File: config.mk
export PLATFORM = asap7
export DESIGN_NAME = img_mem_loader
export DESIGN_NICKNAME = d
export VERILOG_FILES = /design/src/rtl/img_mem_loader.sv
export SDC_FILE = /design/constraint.sdc
export NUM_CORES = 1
export LEC_CHECK = 0
export BUFFER_PORTS_ARGS = -buffer_cell BUFx2_ASAP7_75t_R
export CORE_MARGIN = 1
export CORE_UTILIZATION = 63
export CORNER = BC
export DETAILED_ROUTE_END_ITERATION = 8
export GPL_ROUTABILITY_DRIVEN = 1
export PLACE_DENSITY_LB_ADDON = 0.08
export SYNTH_ARGS = -nofsm -noshare
export SYNTH_HDL_FRONTEND = slang
export SYNTH_SLANG_ARGS = --single-unit
File: constraint.sdc
# times in ps, capacitances in fF
create_clock -name clk_i -period 604 [get_ports clk_i]
set_input_delay 60.4 -clock clk_i [delete_from_list [all_inputs] [get_ports clk_i]]
set_output_delay 60.4 -clock clk_i [all_outputs]
set_load 2 [all_outputs]
File: src/rtl/img_mem_loader.sv
// img_mem_loader: raster pixel stream to BRAM write port with frame framing checks.
// Define IMG_LOADER_CKSUM_EN to add a modulo-2^16 frame checksum output (cksum_o).
module img_mem_loader #(
    parameter int DATA_W     = 8,
    parameter int ADDR_W     = 13,
    parameter int IMG_W      = 64,
    parameter int IMG_H      = 64,
    parameter int ROW_STRIDE = 64,
    parameter int BASE_ADDR  = 0
) (
    input  logic              clk_i,
    input  logic              rst_ni,
    input  logic              start_i,
    input  logic              abort_i,
    input  logic              hold_i,
    input  logic              s_valid_i,
    input  logic [DATA_W-1:0] s_data_i,
    input  logic              s_last_i,
    output logic              s_ready_o,
    output logic              mem_en_o,
    output logic              mem_we_o,
    output logic [ADDR_W-1:0] mem_addr_o,
    output logic [DATA_W-1:0] mem_din_o,
    output logic              busy_o,
    output logic              load_done_o,
    output logic              frame_valid_o,
    output logic              err_early_o,
    output logic              err_nolast_o
`ifdef IMG_LOADER_CKSUM_EN
    ,
    output logic [15:0]       cksum_o
`endif
);
    typedef enum logic [1:0] {IDLE, LOAD, DONE, ERR} state_t;

    localparam logic [ADDR_W-1:0] COL_LAST = ADDR_W'(IMG_W - 1);
    localparam logic [ADDR_W-1:0] ROW_LAST = ADDR_W'(IMG_H - 1);
    localparam logic [ADDR_W-1:0] STRIDE   = ADDR_W'(ROW_STRIDE);
    localparam logic [ADDR_W-1:0] BASE     = ADDR_W'(BASE_ADDR);

    state_t            state_q, state_d;
    logic [ADDR_W-1:0] col_q, col_d, row_q, row_d, rbase_q, rbase_d, addr_q, addr_d;
    logic [DATA_W-1:0] din_q, din_d;
    logic              wr_q, fv_q, fv_d, ee_q, ee_d, nl_q, nl_d;
    logic              xfer, last_px, col_wrap, clear;

    // handshake, raster counters (row base kept incrementally, no multiplier), framing and next state
    always_comb begin
        s_ready_o = state_q == LOAD && !hold_i && !abort_i;
        xfer      = s_valid_i && s_ready_o;
        col_wrap  = col_q == COL_LAST;
        last_px   = col_wrap && row_q == ROW_LAST;
        clear     = abort_i || (start_i && (state_q == IDLE || state_q == ERR));
        col_d     = xfer ? (col_wrap ? '0 : col_q + ADDR_W'(1)) : col_q;
        row_d     = xfer && col_wrap ? row_q + ADDR_W'(1) : row_q;
        rbase_d   = xfer && col_wrap ? rbase_q + STRIDE : rbase_q;
        addr_d    = xfer ? rbase_q + col_q : addr_q;
        din_d     = xfer ? s_data_i : din_q;
        fv_d      = fv_q || state_q == DONE;
        ee_d      = ee_q || (xfer && s_last_i && !last_px);
        nl_d      = nl_q || (xfer && !s_last_i && last_px);
        state_d   = state_q;
        if (abort_i)
            state_d = IDLE;
        else if (clear)
            state_d = LOAD;
        else if (state_q == DONE)
            state_d = IDLE;
        else if (xfer && (s_last_i || last_px))
            state_d = s_last_i && last_px ? DONE : ERR;
        if (clear) begin
            col_d   = '0;
            row_d   = '0;
            rbase_d = BASE;
            fv_d    = 1'b0;
            ee_d    = 1'b0;
            nl_d    = 1'b0;
        end
    end

    // state, counters, status flags and the one-cycle-latency write port
    always_ff @(posedge clk_i or negedge rst_ni) begin
        if (!rst_ni) begin
            state_q <= IDLE;
            col_q   <= '0;
            row_q   <= '0;
            rbase_q <= BASE;
            addr_q  <= '0;
            din_q   <= '0;
            wr_q    <= 1'b0;
            fv_q    <= 1'b0;
            ee_q    <= 1'b0;
            nl_q    <= 1'b0;
        end else begin
            state_q <= state_d;
            col_q   <= col_d;
            row_q   <= row_d;
            rbase_q <= rbase_d;
            addr_q  <= addr_d;
            din_q   <= din_d;
            wr_q    <= xfer;
            fv_q    <= fv_d;
            ee_q    <= ee_d;
            nl_q    <= nl_d;
        end
    end

    assign mem_en_o      = wr_q;
    assign mem_we_o      = wr_q;
    assign mem_addr_o    = addr_q;
    assign mem_din_o     = din_q;
    assign busy_o        = state_q == LOAD;
    assign load_done_o   = state_q == DONE;
    assign frame_valid_o = fv_q;
    assign err_early_o   = ee_q;
    assign err_nolast_o  = nl_q;

`ifdef IMG_LOADER_CKSUM_EN
    logic [15:0] cksum_q;

    // running sum of accepted pixels; frozen once the frame has ended
    always_ff @(posedge clk_i or negedge rst_ni) begin
        if (!rst_ni)
            cksum_q <= '0;
        else
            cksum_q <= clear ? '0 : xfer ? cksum_q + 16'(s_data_i) : cksum_q;
    end

    assign cksum_o = cksum_q;
`endif
endmodule

==> run summary, run 1 <==
Status: complete, no violations
ANT nets after route: 0
Synth area leaders: DFFASRHQNx1, AND2x2, OAI21x1, AND3x1, OA21x2
HP Class: in2reg
Crit path DAT: 367 ps
Remaining DRCs: 0
Mapped Cells: 332
MaxCap Viol Count: 0
Area growth syn-to-layout: 15.2%
Yosys cell types: 34
F_max: 2990 MHz
Slew headroom: 0.404
Post-layout min period: 334 ps
Iteration-0 DRC Markers: 86
Worst-margin pin slew: 191 ps
DR WL/cell: 1.59 µm
Worst EP required: 637 ps
Final hold slack: 31.5 ps
H-tree Lvls: 3
CTS Buffer Depth: 2
Setup_tns: 0 ps
Setup violations, final: 0
Yosys warns: 1
CTS tree: done
Initial core utilization: 0.646
Sequential fraction of the synthesis area: 0.466
Cell Rows: 32
RSZ-0062 raised after global routing: false
Delay-heaviest family, CP: buffers and inverters
GP Congestion: 0.526
GRT Total Usage: 0.0899
Multi-input logic area: 22.2 µm²
Worst Path Buf+Inv: 3
Max incr delay on CP: 100 ps
Cell chain of the critical path: INVx2 -> OR5x1 -> BUFx3 -> INVx1 -> AO31x2 -> AND4x1 -> OA211x2
Most frequent cells in the layout: DFFASRHQNx1, TIEHIx1, BUFx2
Finished Core Util: 0.744
Number of synthesized register bits: 60
Final nets: 437
Dpl cell area: 54.4 µm²
Leading area contributor after synthesis: DFFASRHQNx1
Seq. cell area: 22.7 µm²
Lkg Pwr: 26.6 nW
Clock Tree Root: BUFx2
Diode count: 0
Final number of hold-violating endpoints: 0
WS Path Type: reg2reg
Dpl hpwl: 539 µm
VDD IR max: 1.56 mV
Crit Path Max Fanout: 41
Post-cts sizing count: 0
Via density per instance: 6.58
Final Cycle Share: 0.553
Pin count of the biggest net entering global routing: 61
Fill cell count: 405
Critical path's slowest cell: INVx1
IO Pins: 44
Clock sinks: 60
I/O Buffers: 43
Post-CTS setup buffers: 0
Synthesized area per cell: 0.147 µm²
Core ar.: 75.6 µm²
Clock Skews: 3.59 ps
Die Y-Extent: 10.8 µm
First-pass GRT wire length: 1340 µm
CTS clk-pin slew, worst paths: 22 ps
Share of the synthesized area in the top cell type: 0.466
GR Overflow Total: 0
Async set-reset flop share out of synthesis: 1.00
Endpoint type of the worst setup path: register
Number of global-route vias before repair: 3005
Skew-Pair Late Insertion Delay: 44 ps
Mapped Area: 48.8 µm²
Overall power: 0.000293 W
Via count: 3218
Share of layout cells above drive strength 1: 0.327
CTS buffer count: 9
Hold_buf cts: 0
Max Slew Vio Count: 0
Post-synth top flop: DFFASRHQNx1
Final wirelength: 778 µm
Die area: 117 µm²
Die W: 10.8 µm
Pwr/cell area: 5210 nW/µm²
Crit start category: register
First drt pass iteration count: 3
Final Cell Area: 56.2 µm²
cell usage after synthesis (10+ instances only):
cell type	n
AND2x2	24
AND3x1	20
AO21x1	17
BUFx2	22
DFFASRHQNx1	60
INVx1	37
NAND2x1	16
OA21x2	17
OAI21x1	17
OR3x1	16
OR5x1	11
XNOR2x2	10
XOR2x2	10
metal layers:
metal  global-route usage  vias to the layer above  wire, µm
M1                      -                     1232         -
M3                  0.173                      207       375
M4                 0.0232                       32        96
M5                 0.0381                        0        29
M2                  0.210                     1747       275
M6                      0                        0         0
M7                      0                        -         0
worst min-delay path: stages:
cell	delay (ps)
BUFx2	11
OR3x1	12
AOI21x1	6
cells by family after synthesis:
kind of cell               Yosys count  share of synthesized area
and+or+nand+nor                    119                      0.229
AOI/OAI and AO/OA                   68                      0.158
buffers and inverters               63                     0.0774
DFF                                 60                      0.466
xor gates and xnor gates            20                     0.0657
adders and majority gates            1                    0.00269
other                                1                   0.000896
sequential cells by signal (all words and copies together), names as in the netlist, 2 cells and up:
register and flops:
col_q 13, mem_addr_o 13, mem_din_o 8, rbase_q 7, row_q 13, state_q 2
where the power goes:
part | leakage (nW) | internal [W] | switching [W] | total, W
Clock | 1.27 | 0.0000624 | 0.0000508 | 0.000113
Combinational | 19.0 | 0.0000284 | 0.0000320 | 0.0000604
Sequential | 6.29 | 0.000113 | 0.00000628 | 0.000119
Total | 26.6 | 0.000204 | 0.0000891 | 0.000293
path summary, 6_finish.rpt:
kind                       slack [ps]                        to                   start  cells after the start
min                                32    err_nolast_o$_DFF_PN0_                s_last_i                      3
max                               270      row_q[9]$_DFFE_PN0P_  state_q[1]$_DFFE_PN0P_                      7
min reg2reg                        40    err_nolast_o$_DFF_PN0_  err_nolast_o$_DFF_PN0_                      1
min in group asynchronous          53  mem_din_o[0]$_DFFE_PN0P_                  rst_ni                      1
max in group asynchronous         515      row_q[2]$_DFFE_PN0P_                  rst_ni                      1
max reg2reg                       270      row_q[9]$_DFFE_PN0P_  state_q[1]$_DFFE_PN0P_                      7
metrics by stage:
step,std cells,setup WS [ps]
global placement,474,253
global route,489,255
CTS,488,269
finish,489,270
detailed placement,474,251
floorplan,391,377
layout make-up:
type / instances / share of cell area
tie: 60 / 0.0467
clock buffer: 14 / 0.0285
tap: 64 / 0.0332
sequential: 60 / 0.405
multi-input combinational: 208 / 0.396
inverter: 38 / 0.0298
timing repair buffer: 45 / 0.0615
Power figures use the tool's default switching activity.
==> run 2, diff against run 1 <==
CORE_UTILIZATION = 59   (was 63)
clock period = 350 ps   (was 604 ps; I/O delays follow)
==> run summary, run 2 (synthesized netlist as in run 1, its figures left out) <==
Status: complete, no violations
Clock Skews: 3.50 ps (-0.0916 ps)
First drt pass iteration count: 3 (unchanged)
GP Congestion: 0.522 (-0.80%)
Internal power: 0.000351 W (+72%)
Lkg Pwr: 26.8 nW (+0.80%)
CTS tree: done
Pin count of the biggest net entering global routing: 61 (unchanged)
Iteration-0 DRC Markers: 98 (+14%)
F_max: 3710 MHz (+24%)
Final hold slack: 6.88 ps (-24.7 ps)
Pwr/cell area: 9070 nW/µm² (+74%)
Diode count: 0 (unchanged)
Placed instance count: 477 (+0.63%)
Slew headroom: 0.399 (-0.00576)
H-tree Lvls: 3 (unchanged)
Crit Path Max Fanout: 25 (-39%)
Setup slack, reg-to-reg: 80 ps (-190 ps)
CTS Buffer Depth: 2 (unchanged)
Skew-Pair Late Insertion Delay: 45 ps (about the same)
Initial core utilization: 0.607 (-0.0383)
Post-CTS setup buffers: 0 (unchanged)
CTS buffer count: 9 (unchanged)
Die W: 11.1 µm (+2.7%)
Worst EP required: 382 ps (-255 ps)
GR Overflow Total: 0 (unchanged)
Post-cts sizing count: 0 (unchanged)
Via density per instance: 6.63 (+0.70%)
Crit path DAT: 301 ps (-66 ps)
CTS clk-pin slew, worst paths: 22 ps (about the same)
Clock sinks: 60 (unchanged)
Setup_tns: 0 ps (unchanged)
Hold Startpoint: s_last_i
Final nets: 438 (+0.23%)
Finished Core Util: 0.703 (-0.0409)
Clock Tree Root: BUFx2
Final std cells w/o fill: 493 (+0.82%)
RSZ-0062 raised after global routing: false
Sw frac: 0.314 (+0.00967)
Comb pwr share: 0.205 (about the same)
Overall power: 0.000512 W (+75%)
VDD IR max: 2.52 mV (+62%)
Final Cycle Share: 0.771 (+0.217)
Clock share of power: 0.393 (+0.007)
I/O Buffers: 43 (unchanged)
Die area: 123 µm² (+5.5%)
Worst-margin pin slew: 192 ps (+1.84 ps)
Area growth syn-to-layout: 15.7%
Core ar.: 80.4 µm² (+6.3%)
HP Class: in2reg
WS Path Type: reg2reg
Most frequent cells in the layout: DFFASRHQNx1, TIEHIx1, BUFx2
Remaining DRCs: 0 (unchanged)
NetSw: 0.000161 W (+80%)
Max Slew Vio Count: 0 (unchanged)
Final wirelength: 812 µm (+4.4%)
Worst reg2reg path endpoint: col_q[4]$_DFFE_PN0P_
MaxCap Viol Count: 0 (unchanged)
ANT nets after route: 0 (unchanged)
Worst Hold End: err_nolast_o$_DFF_PN0_
Setup violations, final: 0 (unchanged)
FF-to-FF path depth: 6 (-1)
Cell Rows: 33 (+3.1%)
Number of global-route vias before repair: 3051 (+1.5%)
Hold_buf cts: 0 (unchanged)
Endpoint type of the worst setup path: register
Worst r2r src: state_q[1]$_DFFE_PN0P_
Crit start category: register
GRT Total Usage: 0.0851 (-0.00480)
Worst Hold Depth: 3 (unchanged)
Die Y-Extent: 11.1 µm (+2.7%)
IO Pins: 44 (unchanged)
Dpl hpwl: 563 µm (+4.5%)
Final number of hold-violating endpoints: 0 (unchanged)
First-pass GRT wire length: 1380 µm (+2.6%)
Fill cell count: 452 (+12%)
Reg power frac: 0.402 (-0.005)
Post-layout min period: 270 ps (-64.5 ps)
Via count: 3267 (+1.5%)
DR WL/cell: 1.65 µm (+3.5%)
Share of layout cells above drive strength 1: 0.330 (+0.00315)
[run 2: cell types whose count changed in the layout (fill, tap and decap cells not counted), sizes merged]
cell / before / now
INV: 38 / 40
[run 2: critical path, cell delays in order, from the launching register on]
cell and delay, ps:
DFFASRHQNx1 54, INVx2 13, OR5x1 62, BUFx3 44, OR4x1 38, XOR2x2 27
AND2x2 14
[run 2: worst max path at each step]
stage / startpoint / end / slack [ps] / cells past startpoint
5_1_grt: state_q[1]$_DFFE_PN0P_ / col_q[4]$_DFFE_PN0P_ / 72 / 6
4_1_cts: state_q[1]$_DFFE_PN0P_ / col_q[4]$_DFFE_PN0P_ / 81 / 6
3_3_place_gp: state_q[1]$_DFFE_PN0P_ / col_q[4]$_DFFE_PN0P_ / 90 / 6
6_report: state_q[1]$_DFFE_PN0P_ / col_q[4]$_DFFE_PN0P_ / 80 / 6
3_5_place_dp: state_q[1]$_DFFE_PN0P_ / col_q[4]$_DFFE_PN0P_ / 85 / 6
2_1_floorplan: col_q[2]$_DFFE_PN0P_ / row_q[12]$_DFFE_PN0P_ / 130 / 6
[run 2: power by group through the flow]
stage | combinational (W) | clock (W) | sequential (W)
after floorplan | 0.0000708 | 0 | 0.000208
after global placement | 0.000103 | 0 | 0.000211
after detailed placement | 0.000103 | 0 | 0.000212
after CTS | 0.000104 | 0.000203 | 0.000206
after global routing | 0.000111 | 0.000211 | 0.000207
final | 0.000105 | 0.000201 | 0.000206
[run 2: per-layer routing]
| layer | wire (µm) | global-route usage | vias up | part of all wire |
|---|---|---|---|---|
| M7 | 0 | 0 | - | 0 |
| M6 | 0 | 0 | 0 | 0 |
| M5 | 28 | 0.0328 | 0 | 0.034 |
| M4 | 77 | 0.0210 | 31 | 0.095 |
| M3 | 405 | 0.167 | 189 | 0.50 |
| M2 | 300 | 0.198 | 1812 | 0.37 |
| M1 | - | - | 1235 | - |
[run 2: layout make-up]
cell class | count | area (µm²) | area share
clock inverter | 2 | 0.160 | 0.00284
tie | 60 | 2.62 | 0.0465
clock buffer | 13 | 1.53 | 0.0271
multi-input combinational | 208 | 22.2 | 0.394
inverter | 38 | 1.68 | 0.0297
timing repair buffer | 46 | 3.57 | 0.0633
tap | 66 | 1.92 | 0.0341
sequential | 60 | 22.7 | 0.403
[run 2: metrics by stage]
step | area, µm² | worst slack, ps
final | 56.5 | 80.2
after global routing | 56.5 | 72.1
after CTS | 56.2 | 80.6
after detailed placement | 54.5 | 84.9
after global placement | 54.5 | 90.2
after floorplan | 51.4 | 130
==> run 3, diff against run 2 <==
CORE_UTILIZATION = 53   (was 59)
clock period = 230 ps   (was 350 ps; I/O delays follow)
==> run summary, run 3 (synthesized netlist as in run 1, its figures left out) <==
Status: complete, no violations
Clock Tree Root: BUFx2
Die area: 134 µm² (+9.2%)
GP Congestion: 0.553 (+5.8%)
I/O Buffers: 43 (unchanged)
Multi-input logic area: 22.2 µm² (unchanged)
DR WL/cell: 1.60 µm (-3.1%)
Lkg Pwr: 30.7 nW (+15%)
Final number of hold-violating endpoints: 0 (unchanged)
IO Pins: 44 (unchanged)
Post-CTS setup buffers: 0 (unchanged)
Reg power frac: 0.418 (+0.016)
Max Slew Vio Count: 0 (unchanged)
Pin count of the biggest net entering global routing: 40 (-34%)
Crit Path Max Fanout: 32 (+28%)
Final nets: 475 (+8.4%)
Crit start category: register
WS Path Type: reg2reg
Endpoint type of the worst setup path: register
Overall power: 0.000744 W (+45%)
RSZ-0062 raised after global routing: false
Sw frac: 0.334 (+0.0206)
First-pass GRT wire length: 1430 µm (+4.3%)
Die Y-Extent: 11.6 µm (+4.5%)
Via density per instance: 6.34 (-4.4%)
CTS Buffer Depth: 2 (unchanged)
Post-layout min period: 221 ps (-48.5 ps)
CTS tree: done
Cell Rows: 35 (+6.1%)
Pre-CTS WS: 15.4 ps (-69.5 ps)
Post-cts sizing count: 0 (unchanged)
Clock Skews: 3.74 ps (+0.239 ps)
Worst-margin pin slew: 133 ps (-59.7 ps)
First drt pass iteration count: 3 (unchanged)
Iteration-0 DRC Markers: 119 (+21%)
Final hold slack: 3.42 ps (-3.46 ps)
Most common cell after layout, fill and taps aside: BUFx2
Seq. cell area: 22.7 µm² (unchanged)
F_max: 4520 MHz (+22%)
ANT nets after route: 0 (unchanged)
Share of layout cells above drive strength 1: 0.385 (+0.0547)
Area growth syn-to-layout: 21.8%
Internal power: 0.000495 W (+41%)
GRT Total Usage: 0.0804 (-0.00475)
Clock share of power: 0.356 (-0.037)
Final Cycle Share: 0.962 (+0.191)
Die W: 11.6 µm (+4.5%)
Final wirelength: 854 µm (+5.2%)
H-tree Lvls: 3 (unchanged)
CTS buffer count: 9 (unchanged)
Initial core utilization: 0.540 (-0.0671)
Placed instance count: 508 (+6.5%)
GR Overflow Total: 0 (unchanged)
Final std cells w/o fill: 535 (+8.5%)
Fill cell count: 515 (+14%)
NetSw: 0.000249 W (+55%)
Crit path DAT: 253 ps (-49 ps)
Diode count: 0 (unchanged)
HP Class: in2reg
Core ar.: 90.3 µm² (+12%)
Final WS setup: 8.68 ps (-71.5 ps)
Skew-Pair Late Insertion Delay: 44 ps (about the same)
Setup violations, final: 0 (unchanged)
Comb pwr share: 0.225 (+0.020)
Number of global-route vias before repair: 3183 (+4.3%)
Dpl hpwl: 597 µm (+5.9%)
Slew headroom: 0.585 (+0.186)
CTS clk-pin slew, worst paths: 24 ps (+2 ps)
VDD IR max: 4.25 mV (+68%)
Setup_tns: 0 ps (unchanged)
Worst EP required: 261 ps (-120 ps)
MaxCap Viol Count: 0 (unchanged)
Remaining DRCs: 0 (unchanged)
Clock sinks: 60 (unchanged)
Hold_buf cts: 9 (+9)
Via count: 3390 (+3.8%)
Pwr/cell area: 12500 nW/µm² (+38%)
Most frequent cells in the layout: BUFx2, DFFASRHQNx1, TIEHIx1
[run 3: metrics by stage]
stage	util	area [µm²]
2_1_floorplan	-	51.4
3_3_place_gp	0.633	57.2
3_5_place_dp	0.633	57.2
4_1_cts	0.656	59.3
5_1_grt	0.658	59.4
6_report	0.658	59.4
[run 3: worst paths after layout]
check | from | end | slack [ps] | depth (start not counted)
hold / removal | start_i | state_q[0]$_DFFE_PN0P_ | 3 | 3
min in group asynchronous | rst_ni | mem_din_o[0]$_DFFE_PN0P_ | 9 | 2
setup / recovery | state_q[1]$_DFFE_PN0P_ | mem_addr_o[11]$_DFFE_PN0P_ | 9 | 7
hold reg to reg | mem_addr_o[0]$_DFFE_PN0P_ | mem_addr_o[0]$_DFFE_PN0P_ | 40 | 1
setup reg to reg | state_q[1]$_DFFE_PN0P_ | mem_addr_o[11]$_DFFE_PN0P_ | 9 | 7
max in group asynchronous | rst_ni | col_q[0]$_DFFE_PN0P_ | 154 | 3
[run 3: cell type report]
| cell class | count | area share |
|---|---|---|
| clock buffers | 13 | 0.0204 |
| clock inverters | 3 | 0.00393 |
| inverters | 38 | 0.0282 |
| multi-input cells | 208 | 0.374 |
| flip-flops and latches | 60 | 0.383 |
| well taps | 70 | 0.0344 |
| tie cells | 60 | 0.0442 |
| repair buffers | 83 | 0.112 |
[run 3: critical path, cell delays in order, from the launching register on]
cell and delay [ps]:
DFFASRHQNx1 54, INVx2 12, OR5x1 30, BUFx6f 19, INVx1 15, BUFx6f 23, OA211x2 26, AND3x1 17
[run 3: per-layer routing]
layer / vias to the layer above / global-route usage / wire length [µm]
M1: 1310 / - / -
M2: 1904 / 0.177 / 337
M3: 144 / 0.165 / 426
M4: 32 / 0.0207 / 58
M5: 0 / 0.0309 / 32
M6: 0 / 0 / 0
M7: - / 0 / 0
[run 3: power by group through the flow]
stage / combinational, W / sequential, W / clock [W]
after detailed placement: 0.000165 / 0.000320 / 0
after global placement: 0.000164 / 0.000319 / 0
after global routing: 0.000177 / 0.000313 / 0.000283
after floorplan: 0.000108 / 0.000317 / 0
final: 0.000168 / 0.000311 / 0.000265
after CTS: 0.000169 / 0.000311 / 0.000269
